<file path="config.mk">
export PLATFORM = asap7
export DESIGN_NAME = uart_rx_fifo
export DESIGN_NICKNAME = d
export VERILOG_FILES = /design/src/rtl/uart_pkg.sv /design/src/rtl/uart_fifo_mem.sv /design/src/rtl/uart_rx_fifo.sv
export SDC_FILE = /design/constraint.sdc
export NUM_CORES = 1
export LEC_CHECK = 0
export BUFFER_PORTS_ARGS = -buffer_cell BUFx3_ASAP7_75t_R
export CORE_ASPECT_RATIO = 0.8
export CORE_MARGIN = 3
export CORE_UTILIZATION = 35
export CORNER = TC
export DETAILED_ROUTE_END_ITERATION = 10
export GPL_TIMING_DRIVEN = 0
export HOLD_SLACK_MARGIN = 10.0
export MAX_ROUTING_LAYER = M5
export PLACE_DENSITY = 0.49
export SKIP_LAST_GASP = 1
export SYNTH_ARGS = -nofsm -noshare
export SYNTH_HDL_FRONTEND = slang
export SYNTH_HIERARCHICAL = 1
export SYNTH_MINIMUM_KEEP_SIZE = 0
export SYNTH_SLANG_ARGS = --single-unit
</file>
<file path="constraint.sdc">
# times in ps, capacitances in fF
create_clock -name clk -period 500 [get_ports clk]
set_input_delay 100 -clock clk [delete_from_list [all_inputs] [get_ports clk]]
set_output_delay 100 -clock clk [all_outputs]
set_load 2 [all_outputs]
</file>
<file path="src/rtl/uart_pkg.sv">
// Shared UART receive-path definitions: data width, entry bit positions and the entry layout.
package uart_pkg;

  localparam int UART_DATA_W = 8;
  localparam int PAR_BIT     = UART_DATA_W;
  localparam int FRM_BIT     = UART_DATA_W + 1;

  typedef struct packed {
    logic                   frame_err;
    logic                   parity_err;
    logic [UART_DATA_W-1:0] data;
  } uart_entry_t;

endpackage

</file>
<file path="src/rtl/uart_fifo_mem.sv">
// Simple dual-port storage array: registered write port, asynchronous read port.
module uart_fifo_mem #(
  parameter int DEPTH  = 16,
  parameter int WIDTH  = 10,
  parameter int ADDR_W = $clog2(DEPTH)
) (
  input  logic              clk,
  input  logic              we,
  input  logic [ADDR_W-1:0] waddr,
  input  logic [WIDTH-1:0]  wdata,
  input  logic [ADDR_W-1:0] raddr,
  output logic [WIDTH-1:0]  rdata
);

  logic [WIDTH-1:0] mem_r [DEPTH];

  // Write port; contents are intentionally left unreset
  always_ff @(posedge clk) begin
    if (we) begin
      mem_r[waddr] <= wdata;
    end
  end

  assign rdata = mem_r[raddr];

endmodule

</file>
<file path="src/rtl/uart_rx_fifo.sv">
// First-word-fall-through receive FIFO with sticky overflow.
// Define UART_RX_FIFO_DROP_ERR_EN to discard errored frames and count them on err_drop_cnt.
module uart_rx_fifo
  import uart_pkg::*;
#(
  parameter int    DATA_W = UART_DATA_W,
  parameter int    DEPTH  = 16,
  localparam int   ADDR_W = $clog2(DEPTH)
) (
  input  logic              clk,
  input  logic              rst,
  input  logic              rx_done_tick,
  input  logic [DATA_W-1:0] rx_data,
  input  logic              rx_parity_err,
  input  logic              rx_frame_err,
  input  logic              rd_en,
  output logic [DATA_W-1:0] dout,
  output logic              dout_parity_err,
  output logic              dout_frame_err,
  output logic              empty,
  output logic              full,
  output logic [ADDR_W:0]   count,
  output logic              overflow,
  input  logic              clr_overflow
`ifdef UART_RX_FIFO_DROP_ERR_EN
  ,
  output logic [7:0]        err_drop_cnt
`endif
);

  localparam int              ENTRY_W  = DATA_W + 2;
  localparam int              PAR_POS  = PAR_BIT + DATA_W - UART_DATA_W;
  localparam int              FRM_POS  = FRM_BIT + DATA_W - UART_DATA_W;
  localparam logic [ADDR_W:0] FULL_CNT = (ADDR_W+1)'(DEPTH);

  logic [ADDR_W-1:0]  wr_ptr_r;
  logic [ADDR_W-1:0]  rd_ptr_r;
  logic [ADDR_W:0]    count_r;
  logic               overflow_r;
  logic               empty_s;
  logic               full_s;
  logic               drop_s;
  logic               accept_s;
  logic               wr_s;
  logic               rd_s;
  logic               ovf_set_s;
  logic [ENTRY_W-1:0] wr_entry_s;
  logic [ENTRY_W-1:0] rd_entry_s;

`ifdef UART_RX_FIFO_DROP_ERR_EN
  logic [7:0] err_cnt_r;
  assign drop_s       = rx_done_tick & (rx_parity_err | rx_frame_err);
  assign err_drop_cnt = err_cnt_r;
`else
  assign drop_s = 1'b0;
`endif

  assign empty_s   = (count_r == '0);
  assign full_s    = (count_r == FULL_CNT);
  assign accept_s  = rx_done_tick & ~drop_s & ~rst;
  // A full FIFO still accepts a write when the head is popped in the same cycle
  assign wr_s      = accept_s & (~full_s | rd_en);
  assign rd_s      = rd_en & ~empty_s;
  assign ovf_set_s = accept_s & full_s & ~rd_en;

  // Pack the incoming frame into {frame_err, parity_err, data}
  always_comb begin
    wr_entry_s               = '0;
    wr_entry_s[DATA_W-1:0]   = rx_data;
    wr_entry_s[PAR_POS]      = rx_parity_err;
    wr_entry_s[FRM_POS]      = rx_frame_err;
  end

  uart_fifo_mem #(
    .DEPTH  (DEPTH),
    .WIDTH  (ENTRY_W),
    .ADDR_W (ADDR_W)
  ) u_mem (
    .clk   (clk),
    .we    (wr_s),
    .waddr (wr_ptr_r),
    .wdata (wr_entry_s),
    .raddr (rd_ptr_r),
    .rdata (rd_entry_s)
  );

  // Pointer, occupancy and sticky overflow state
  always_ff @(posedge clk) begin
    if (rst) begin
      wr_ptr_r   <= '0;
      rd_ptr_r   <= '0;
      count_r    <= '0;
      overflow_r <= 1'b0;
    end else begin
      if (wr_s) begin
        wr_ptr_r <= wr_ptr_r + ADDR_W'(1);
      end
      if (rd_s) begin
        rd_ptr_r <= rd_ptr_r + ADDR_W'(1);
      end
      case ({wr_s, rd_s})
        2'b10:   count_r <= count_r + (ADDR_W+1)'(1);
        2'b01:   count_r <= count_r - (ADDR_W+1)'(1);
        default: count_r <= count_r;
      endcase
      if (ovf_set_s) begin
        overflow_r <= 1'b1;
      end else if (clr_overflow) begin
        overflow_r <= 1'b0;
      end
    end
  end

`ifdef UART_RX_FIFO_DROP_ERR_EN
  // Saturating count of discarded errored frames
  always_ff @(posedge clk) begin
    if (rst) begin
      err_cnt_r <= 8'd0;
    end else if (drop_s && (err_cnt_r != 8'hFF)) begin
      err_cnt_r <= err_cnt_r + 8'd1;
    end
  end
`endif

  // Head entry falls through; outputs read as zero while empty
  always_comb begin
    if (empty_s) begin
      dout            = '0;
      dout_parity_err = 1'b0;
      dout_frame_err  = 1'b0;
    end else begin
      dout            = rd_entry_s[DATA_W-1:0];
      dout_parity_err = rd_entry_s[PAR_POS];
      dout_frame_err  = rd_entry_s[FRM_POS];
    end
  end

  assign count    = count_r;
  assign empty    = empty_s;
  assign full     = full_s;
  assign overflow = overflow_r;

endmodule

</file>
; Word level (Yosys, flattened, before mapping)
; Memories as Yosys holds them, arrays and structs flattened. A register that Yosys moved wholly into a read port is not among the register bits.
; Cells that the tools add are included.
[word_totals]
reg_bits = 14
ramBits = 160
inputBits = 15
output_inout_bits = 18
word_cells = 35
n_memories = 1
[classes]
add_sub_neg = 4
eq_ne = 3
muxes = 10
bitwise_logic = 10
n_reduce_logical = 3
[memory_table]
columns = memory, words, word_bits, read_ports, rd_ports_with_merged_regs, wr, line
row1 = u_mem.mem_r, 16, 10, 1, 1, 1, uart_fifo_mem.sv:15  ; logic [WIDTH-1:0] mem_r [DEPTH];
[op_table]
columns = op, n
row1 = 5-bit case mux with 2 select lines, 1
row2 = 4-bit by 1-bit adder with 4-bit output (second input constant), 2
row3 = 4-bit two-way mux, 2
row4 = 8-bit two-way mux, 1
row5 = 1-bit two-way mux, 6
row6 = 5-bit by 1-bit adder with 5-bit output (second input constant), 1
row7 = 1-bit AND, 5
row8 = 5-bit equality test (second input constant), 1
row9 = 5-bit zero test, 1
row10 = 5-bit by 1-bit subtractor with 5-bit output (second input constant), 1
row11 = 1-bit NOT, 4
row12 = 2-bit nonzero test, 2
row13 = 2-bit by 1-bit equality test with 1-bit output (second input constant), 1
row14 = 2-bit equality test (second input constant), 1
row15 = 1-bit OR, 1

; Logic depth before layout (Yosys ltp)
; Gate-level depths: netlist of run 1.
[logic_depth]
depth_word = 6
ltp_mapped = 11

; Modules after synthesis
; Netlist of run 1, hierarchy kept.
[modules_own_cells]
columns = mod, n_inst, cells_per_inst, area_each_um2, seq_area_each_um2
row1 = uart_fifo_mem, 1, 853, 109.992, 46.656
row2 = uart_rx_fifo, 1, 105, 12.451, 4.082

; Least setup slack after synthesis of run 1
; OpenSTA, ideal clock, no wires.
[synth_path]
path_type = input port to flip-flop
startpoint = input rst
endpoint = register count_r[3] (netlist: count[3])
setup_time_ps = 17.4
t_arrival_ps = 380.7
required_ps = 482.6
setup_slack_ps = 101.9
path_stages = 11
path_buffers = 0
cell_sequence = INVx1 -> AO221x1 -> INVx1 -> FAx1 -> INVx1 -> FAx1 -> INVx1 -> OR4x1 -> AND3x1 -> XNOR2x2 -> AND2x2
[synth_between]
elab_chain_cells = 5
[synth_lines]
columns = item, line
row1 = "start, declared", uart_rx_fifo.sv:11  ; input logic rst,
row2 = 1-bit NOT, uart_rx_fifo.sv:60  ; assign accept_s = rx_done_tick & ~drop_s & ~rst;
row3 = 1-bit AND, uart_rx_fifo.sv:60
row4 = 1-bit AND, uart_rx_fifo.sv:62  ; assign wr_s = accept_s & (~full_s | rd_en);
row5 = 2-bit by 1-bit equality test with 1-bit output or 2-bit equality test (tied branches), uart_rx_fifo.sv:101  ; case ({wr_s, rd_s})
row6 = 5-bit case mux with 2 select lines or 2-bit nonzero test (tied branches), --
row7 = "end signal, assigned", uart_rx_fifo.sv:102  ; 2'b10: count_r <= count_r + (ADDR_W+1)'(1);
row8 = "end signal, assigned", uart_rx_fifo.sv:103  ; 2'b01: count_r <= count_r - (ADDR_W+1)'(1);
row9 = "end signal, assigned", uart_rx_fifo.sv:104  ; default: count_r <= count_r;
row10 = "end, declared", uart_rx_fifo.sv:38  ; logic [ADDR_W:0] count_r;
; Several ways; a longest one is shown, not always the timed one.
; A chain may end at the register's enable or synchronous reset.

==> qor.yml, run 1 <==
run_status:
  status: "completed"
cells_and_area:
  area_delta_synth_final_pct: 11.7
  seqCellArea_um2: 50.7
  n_antenna_cell: 0
  fillCellCount: 1773
  layout_common_cells: "205 x NAND2x1, 174 x DFFHQNx1, 120 x OA21x2"
  final_common_cell: "NAND2x1"
  final_nets: 1031
  multi_input_comb_area_um2: 60.3
  drive_gt1_share_pct: 40.9
global_routing:
  track_usage_pct: 8.25
  overflow: 0
  grt_pass1_vias: 7344
  grt_pass1_wl_um: 4670
  grt_max_degree: 19
synth:
  syn_area_um2: 122
  synth_warnings: 33
  syn_nets: 975
  netlist_instances: 958
  synth_cell_types: 34
  ys_ff_latch: 174
  avgSynthCellArea_um2: 0.128
  seq_area_frac_synth_pct: 41.4
clock_network:
  numCtsBuffers: 17
  clk_latency_ps: 88
  cts.sinks: 174
  cts_max_path_buffers: 2
  htree_num_levels: 4
  cts-root-buf: "BUFx4"
  cts_tree: "built"
  path_clk_slew_ps: 19
sta:
  period_needed_ps: 487
  hold_slack_ps: 40.2
  tightest_slew_ps: 75.1
  clock_skew_ps: 6.10
  timing.fmax_mhz: 2050
  period_share_pct: 97.4
  relSlewSlack_pct: 76.5
  drv_slew: 0
  rsz0062_at_grt: "true"
  hold_viol: 0
  finalSetupTns_ps: 0
  setup_viol: 0
route:
  drc: 0
  wire_per_inst_um: 2.84
  drt_iter0_drc: 258
  num_vias: 8450
  ant_nets: 0
  drt_wl_total_um: 3260
  dr.pass1.iters: 4
  routed_via_density: 7.35
power:
  p_comb_share_pct: 40.1
  p_clk_share_pct: 25.7
  ir_drop_mv: 4.37
  sw_frac_of_total_pct: 32.8
  net-switching-power_uw: 497
  power.density_nw_per_um2: 11100
  p_leak_nw: 133
  p_int_mw: 1.02
  p_seq_share_pct: 34.2
critical_path:
  r2r-start: "count[2]$_SDFFE_PP0P_"
  endpoint_kind: "primary output"
  cp.arrival_ps: 387
  endpoint: "dout[7]"
  crit_path_start_kind: "flip-flop"
  path_class: "reg -> out"
  startpoint: "rd_ptr_r[1]$_SDFFE_PP0P_"
  r2r_cells: 11
  cp_max_fo: 8
  regToRegSetupSlack_ps: 72
  crit_required_ps: 400
  r2r-end: "count[3]$_SDFFE_PP0P_"
flow_run:
  drv_cap: 0
floorplan:
  die_h_um: 22.7
  start_util_pct: 35.7
  num_rows: 61
  die_area_um2: 612
  die_w_um: 26.9
  ios: 33
  core_area_um2: 343
placement:
  io_buffer_count: 32
  gp_congestion: 0.635
  dp_hpwl_um: 2270
min_path:
  hold_path_class: "in -> reg"
-- metal layers --
| metal | GRT usage (%) | routed length (µm) | vias up |
|---|---|---|---|
| M7 | - | 0 | - |
| M6 | - | 0 | 0 |
| M5 | 1.22 | 60 | 0 |
| M2 | 18.1 | 1710 | 4803 |
| M4 | 1.62 | 223 | 43 |
| M1 | - | - | 3289 |
| M3 | 10.0 | 1270 | 315 |
-- worst min-delay path by stage --
stage | startpoint | end | depth (start not counted)
final | clr_overflow | overflow$_SDFFE_PP0P_ | 3
after global routing | clr_overflow | overflow$_SDFFE_PP0P_ | 3
after CTS | clr_overflow | overflow$_SDFFE_PP0P_ | 3
after detailed placement | u_mem/mem_r[13][2]$_DFFE_PP_ | u_mem/mem_r[13][2]$_DFFE_PP_ | 2
after global placement | u_mem/mem_r[9][1]$_DFFE_PP_ | u_mem/mem_r[9][1]$_DFFE_PP_ | 2
after floorplan | u_mem/mem_r[0][0]$_DFFE_PP_ | u_mem/mem_r[0][0]$_DFFE_PP_ | 2
-- Yosys cell counts --
library cell	number	area, µm²
AO32x1	1	0.117
OR4x1	8	0.816
BUFx12f	3	0.787
BUFx3	28	2.45
AND4x1	1	0.102
NAND2x1	209	18.3
FAx1	2	0.408
BUFx4f	2	0.233
OR3x1	4	0.350
AND2x4	11	1.60
OR3x2	1	0.102
DFFHQNx1	174	50.7
XNOR2x1	1	0.175
OR2x2	5	0.437
AO21x1	42	3.67
INVx2	4	0.233
OA33x2	20	2.92
OR5x1	10	1.17
XNOR2x2	5	0.802
AND2x2	17	1.49
INVx1	105	4.59
NOR2x1	41	3.59
AND3x4	1	0.204
BUFx2	38	2.77
INVx4	1	0.0875
AO221x1	1	0.146
OA21x2	120	12.2
OA211x2	82	9.56
BUFx6f	5	0.729
AND3x1	11	0.962
AOI211x1	1	0.175
AND4x2	1	0.117
NAND2x2	1	0.146
OAI21x1	2	0.233
-- registers in the layout, indices dropped and copies added, names as in the netlist --
| signal | cells |
|---|---|
| wr_ptr_r | 4 |
| count | 5 |
| rd_ptr_r | 4 |
| u_mem/mem_r | 160 |
| overflow | 1 |
-- kinds of logic after synthesis --
logic type,share of synthesized area [%]
buffers and inverters,9.70
adder cells (fa/ha/maj),0.333
flip-flops,41.4
XOR/XNOR,0.798
AND/OR/NAND/NOR,24.0
AO/OA/AOI/OAI,23.7
-- metrics by stage --
step	total power [mW]	setup WS, ps	cell area [µm²]	instances	util [%]
3_3_place_gp	1.10	41.5	129	1112	37.5
6_report	1.51	12.9	137	1149	39.8
3_5_place_dp	1.10	42.3	129	1112	37.5
4_1_cts	1.49	1.02	135	1145	39.4
2_1_floorplan	0.963	102	122	958	-
5_1_grt	1.56	-1.81	137	1149	39.8
-- power groups by stage --
stage	clock, mW	combinational, mW	sequential, mW
final	0.389	0.606	0.518
after global routing	0.407	0.633	0.520
after CTS	0.394	0.574	0.519
after detailed placement	0	0.571	0.533
after global placement	0	0.571	0.534
after floorplan	0	0.434	0.529
-- worst max-delay path, cell delays in order (launching register included) --
cell and delay [ps]:
DFFHQNx1 58, INVx2 14, BUFx6f 23, BUFx12f 24, BUFx12f 20, NAND2x1 8, OA211x2 40, OA33x2 40
AND2x4 21, AND2x2 20, BUFx3 20
-- final cells by class --
type	count	area share, %
Multi-Input combinational cell	598	44.1
Sequential cell	174	37.1
Buffer	76	5.20
Inverter	110	3.61
Clock buffer	19	3.10
Timing Repair Buffer	37	2.73
Tap cell	122	2.60
Clock inverter	13	1.59
-- repair_timing --
item / in CTS / in global routing
gates resized for setup: 1 / 23
setup buffers: 1 / 2
pin swaps: 0 / 15
hold buffers: 0 / 0
endpoints found under the hold margin: 0 / 0
endpoints found under the setup margin: 10 / 10
cloned: 0 / 2
(Power assumes the default switching activity.)
==> run 2, diff against run 1 <==
- CORE_UTILIZATION: 35 -> 40
- PLACE_DENSITY: 0.49 -> 0.55
==> run 2 against run 1 <==
Wire length fell by 4.0%. Final area fell by 1.1%. Sequential share of layout area rose by 0.42 points. Total power fell by 2.2%. Critical path depth did not move. Worst hold slack got worse by 1.1 ps. Critical path type unchanged. Register-to-register slack improved by 2 ps. Critical endpoint is now dout[2]. Global-route usage rose by 0.54 points. Clock skew fell by 0.75 ps.
==> qor.yml, run 2 (synthesis results as in run 1) <==
critical_path:
  cp_max_fo: 10
  crit_required_ps: 400
  path_class: "reg -> out"
  cp.arrival_ps: 387
  endpoint_kind: "primary output"
  crit_path_start_kind: "flip-flop"
route:
  drt_iter0_drc: 277
  drt_wl_total_um: 3130
  wire_per_inst_um: 2.75
  num_vias: 8483
  drc: 0
  dr.pass1.iters: 4
  ant_nets: 0
  routed_via_density: 7.45
sta:
  clock_skew_ps: 5.35
  hold_slack_ps: 39.2
  setup_ws_ps: 13.0
  drv_slew: 0
  tightest_slew_ps: 78.9
  setup_viol: 0
  period_share_pct: 97.4
  period_needed_ps: 487
  relSlewSlack_pct: 75.4
  hold_viol: 0
  rsz0062_at_grt: "true"
  timing.fmax_mhz: 2050
cells_and_area:
  final_util_pct: 45.1
  design_area_um2: 135
  area_delta_synth_final_pct: 10.5
  n_antenna_cell: 0
  largest_reg_flops: 160
  final_nets: 1029
  final_cells: 1139
  top_register: "u_mem/mem_r"
  layout_common_cells: "209 x NAND2x1, 174 x DFFHQNx1, 120 x OA21x2"
  drive_gt1_share_pct: 40.4
  final_common_cell: "NAND2x1"
run_status:
  status: "completed"
power:
  sw_frac_of_total_pct: 32.6
  p_leak_nw: 131
  ir_drop_mv: 2.94
  p_int_uw: 998
  net-switching-power_uw: 483
  p_comb_share_pct: 38.7
  p_clk_share_pct: 26.3
  p_seq_share_pct: 35.0
  power.density_nw_per_um2: 10900
global_routing:
  grt_max_degree: 18
  grt_pass1_vias: 7171
  track_usage_pct: 8.79
  overflow: 0
  grt_pass1_wl_um: 4460
clock_network:
  cts.sinks: 174
  htree_num_levels: 4
  cts_tree: "built"
  cts_max_path_buffers: 2
  cts-root-buf: "BUFx4"
  clk_latency_ps: 89
  numCtsBuffers: 17
  path_clk_slew_ps: 19
placement:
  gp_congestion: 0.652
  dp_hpwl_um: 2190
  dp.cells: 1104
  io_buffer_count: 32
  place_area_um2: 129
  dp_slack_ps: 49.7
floorplan:
  die_area_um2: 553
  num_rows: 57
  die_h_um: 21.6
  die_w_um: 25.6
  ios: 33
  core_area_um2: 300
  start_util_pct: 40.8
min_path:
  hold_path_class: "in -> reg"
flow_run:
  drv_cap: 0
## run 2: what timing repair did
item                       CTS  global route
pin swaps                    0             0
gates cloned                 0             1
setup buffers                1             1
resized for setup            0             8
setup endpoints to repair    9            10
hold buffers                 0             0
## run 2: final cells by class
class,instances,area (µm²)
Buffer,76,7.12
Clock buffer,20,4.45
Clock inverter,12,1.79
Fill cell,1522,165
Inverter,110,4.94
Multi-Input combinational cell,598,59.8
Sequential cell,174,50.7
Tap cell,114,3.32
Timing Repair Buffer,35,3.09
## run 2: per-stage QoR
| step | TNS (ps) | power (mW) |
|---|---|---|
| after floorplan | 0 | 0.963 |
| after global placement | 0 | 1.10 |
| after detailed placement | 0 | 1.10 |
| after CTS | 0 | 1.48 |
| after global routing | -1.07 | 1.52 |
| final | 0 | 1.48 |
## run 2: path summary, 6_finish.rpt
path                                                  start  depth (start not counted)                     endpoint  slack (ps)
worst max-delay path               rd_ptr_r[1]$_SDFFE_PP0P_                         10                      dout[2]          13
worst min-delay path                           clr_overflow                          3        overflow$_SDFFE_PP0P_          39
worst max register to register        count[2]$_SDFFE_PP0P_                         11        count[3]$_SDFFE_PP0P_          75
worst min register to register  u_mem/mem_r[9][7]$_DFFE_PP_                          2  u_mem/mem_r[9][7]$_DFFE_PP_          65
## run 2: critical path, cell delays in order (launching register included)
cell	delay (ps)
DFFHQNx1	58
INVx2	15
BUFx6f	23
BUFx12f	23
BUFx12f	20
NAND2x1	9
OA211x2	38
OA33x2	40
AND2x4	23
AND2x2	19
BUFx3	19
## run 2: power by group through the flow
stage	Sequential, mW	Clock [mW]	Combinational (mW)
detailed placement	0.533	0	0.565
CTS	0.519	0.392	0.568
global placement	0.534	0	0.566
floorplan	0.529	0	0.434
finish	0.519	0.389	0.573
global route	0.521	0.405	0.593
## run 2: metal layers
metal | up-vias | track usage [%] | routed length [µm]
M1 | 3285 | - | -
M4 | 33 | 2.79 | 329
M5 | 0 | 1.12 | 36
M6 | 0 | - | 0
M2 | 4736 | 18.2 | 1490
M3 | 429 | 11.0 | 1270
M7 | - | - | 0
==> run 3, diff against run 2 <==
- ABC_AREA: default -> 1
==> run 3 against run 2 <==
Via count is 5.7% higher. Die area is 4.8% higher. Sequential cell count did not move. Synthesized area is 6.5% higher. Sequential share of layout area fell by 2.0 points. Clock skew is 0.51 ps higher. Global-route usage increased by 0.70 points. Wire length rose by 12%. Total power fell by 0.47%. Clock-buffer cell count up 4. Critical endpoint is now dout[5]. Highest routed layer unchanged.
==> qor.yml, run 3 <==
run_status:
  status: "completed"
sta:
  tightest_slew_ps: 82.6
  relSlewSlack_pct: 74.2
  timing.fmax_mhz: 2060
  setup_viol: 0
  period_needed_ps: 484
  setup_ws_ps: 15.7
  drv_slew: 0
  rsz0062_at_grt: "true"
  period_share_pct: 96.9
  hold_viol: 0
  clock_skew_ps: 5.86
floorplan:
  ios: 33
  core_area_um2: 315
  die_w_um: 26.2
  die_h_um: 22.2
  start_util_pct: 41.4
  num_rows: 58
  die_area_um2: 580
cells_and_area:
  largest_reg_flops: 160
  n_antenna_cell: 0
  final_nets: 1067
  final_cells: 1179
  final_common_cell: "NAND2x1"
  design_area_um2: 143
  top_register: "u_mem/mem_r"
  fillCellCount: 1645
  seqCellArea_um2: 50.7
  area_delta_synth_final_pct: 9.60
  multi_input_comb_area_um2: 70.2
  drive_gt1_share_pct: 33.3
  layout_common_cells: "231 x NAND2x1, 174 x DFFHQNx1, 148 x OA21x2"
route:
  dr.pass1.iters: 3
  drc: 0
  drt_wl_total_um: 3520
  wl_m2_um: 1620
  ant_nets: 0
  drt_iter0_drc: 134
  wire_per_inst_um: 2.99
  m3WireLength_um: 1570
  routed_via_density: 7.60
  num_vias: 8966
  wl_m4_um: 254
synth:
  async_reset_ff_share_pct: 0
  yosys.area.top_type: "DFFHQNx1"
  netlist_instances: 996
  synth_common_cells: "231 x NAND2x1, 174 x DFFHQNx1, 148 x OA21x2"
  yosysTopAreaCellShare_pct: 38.9
  ys_top_cells_by_area: "DFFHQNx1 39%, NAND2x1 15%, OA21x2 12%, AOI21x1 11%, OAI21x1 4.3%"
  ys_ff_latch: 174
  synth_cell_types: 27
  synth_warnings: 33
  seq_area_frac_synth_pct: 38.9
  syn_nets: 1013
  ys.flop_type: "DFFHQNx1"
  syn_area_um2: 130
  synth_most_common_cell: "NAND2x1"
  avgSynthCellArea_um2: 0.131
global_routing:
  grt_max_degree: 17
  grt_pass1_wl_um: 4970
  track_usage_pct: 9.49
  grt_pass1_vias: 7666
  overflow: 0
power:
  ir_drop_mv: 2.79
  power.density_nw_per_um2: 10300
  p_leak_nw: 144
placement:
  place_area_um2: 137
  dp_hpwl_um: 2440
  io_buffer_count: 32
  gp_congestion: 0.624
  dp.cells: 1144
  dp_slack_ps: 106
min_path:
  hold_path_class: "in -> reg"
clock_network:
  cts_tree: "built"
  htree_num_levels: 4
  numCtsBuffers: 17
  cts_max_path_buffers: 2
  path_clk_slew_ps: 17
  cts-root-buf: "BUFx4"
  clk_latency_ps: 88
  cts.sinks: 174
flow_run:
  drv_cap: 0
critical_path:
  endpoint_kind: "primary output"
  cp_max_fo: 11
  crit_path_start_kind: "flip-flop"
  path_class: "reg -> out"
  cp.arrival_ps: 384
  crit_required_ps: 400
==> run 3: changes by cell type in the layout (fill, tap and decap cells not counted), moves of 18 or more <==
cell and change:
AND2x2 +18, AOI21x1 +121, INVx1 -62, NAND2x1 +22, OA211x2 -82, OA21x2 +28, OA33x2 -20, OAI21x1 +46
==> run 3: area by class of cell <==
cell class | count | share of cell area [%]
clock inverter | 8 | 0.520
timing repair buffer | 35 | 2.16
buffer | 74 | 5.21
clock buffer | 24 | 3.56
tap | 116 | 2.37
inverter | 48 | 1.57
sequential | 174 | 35.5
multi-input combinational | 700 | 49.1
==> run 3: stage by stage <==
step           hold slack (ps)  utilization [%]  TNS [ps]  power (mW)
6_report                  28.2             45.3         0        1.47
5_1_grt                   21.1             45.3     -1.08        1.52
4_1_cts                   23.4             45.2         0        1.47
3_5_place_dp              64.8             43.3         0        1.09
3_3_place_gp              64.9             43.3         0        1.09
2_1_floorplan             63.1                -         0       0.956
==> run 3: path summary, 6_finish.rpt <==
kind                                     start                      endpoint  slack (ps)  cells after the start
hold / removal                             rst         count[0]$_SDFFE_PP0P_          28                      2
setup / recovery      rd_ptr_r[0]$_SDFFE_PP0P_                       dout[5]          16                     11
hold reg to reg   u_mem/mem_r[10][3]$_DFFE_PP_  u_mem/mem_r[10][3]$_DFFE_PP_          65                      2
setup reg to reg         count[3]$_SDFFE_PP0P_         count[3]$_SDFFE_PP0P_         125                     12
==> run 3: kinds of logic (layout without fill, tap and decap cells) <==
group	count (synthesis)	count (layout)	synth area share [%]
AND/OR/NAND/NOR	346	346	24.4
flip-flops	174	174	38.9
buffers and inverters	122	189	7.27
adder cells (fa/ha/maj)	2	2	0.313
XOR/XNOR	1	1	0.123
AO/OA/AOI/OAI	351	351	29.0
==> run 3: repair_timing <==
item                                    4_1_cts  5_1_grt
hold buffers                                  0        0
gates resized for setup                       0        7
hold endpoints to repair                      0        0
endpoints found under the setup margin        0        9
setup buffers                                 0        2
==> run 3: power breakdown <==
part,leakage (nW),switching [mW],internal [mW]
combinational,98.0,0.341,0.241
clock,8.55,0.169,0.220
sequential,37.6,0.0289,0.472
total,144,0.540,0.934
==> run 3: metal layers <==
metal / up-vias / track usage (%) / part of all wire (%)
M7: - / - / 0
M6: 0 / - / 0
M5: 0 / 1.58 / 2.1
M4: 60 / 1.99 / 7.2
M3: 424 / 13.4 / 45
M2: 5126 / 18.6 / 46
M1: 3356 / - / -
==> run 3: worst max-delay path, cell delays in order (launching register included) <==
cell and delay, ps:
DFFHQNx1 57, INVx2 16, BUFx6f 24, INVx4 12
BUFx12f 23, BUFx4f 28, AND2x2 28, OAI21x1 20
NAND2x1 18, NAND2x2 14, AND2x2 22, BUFx3 20
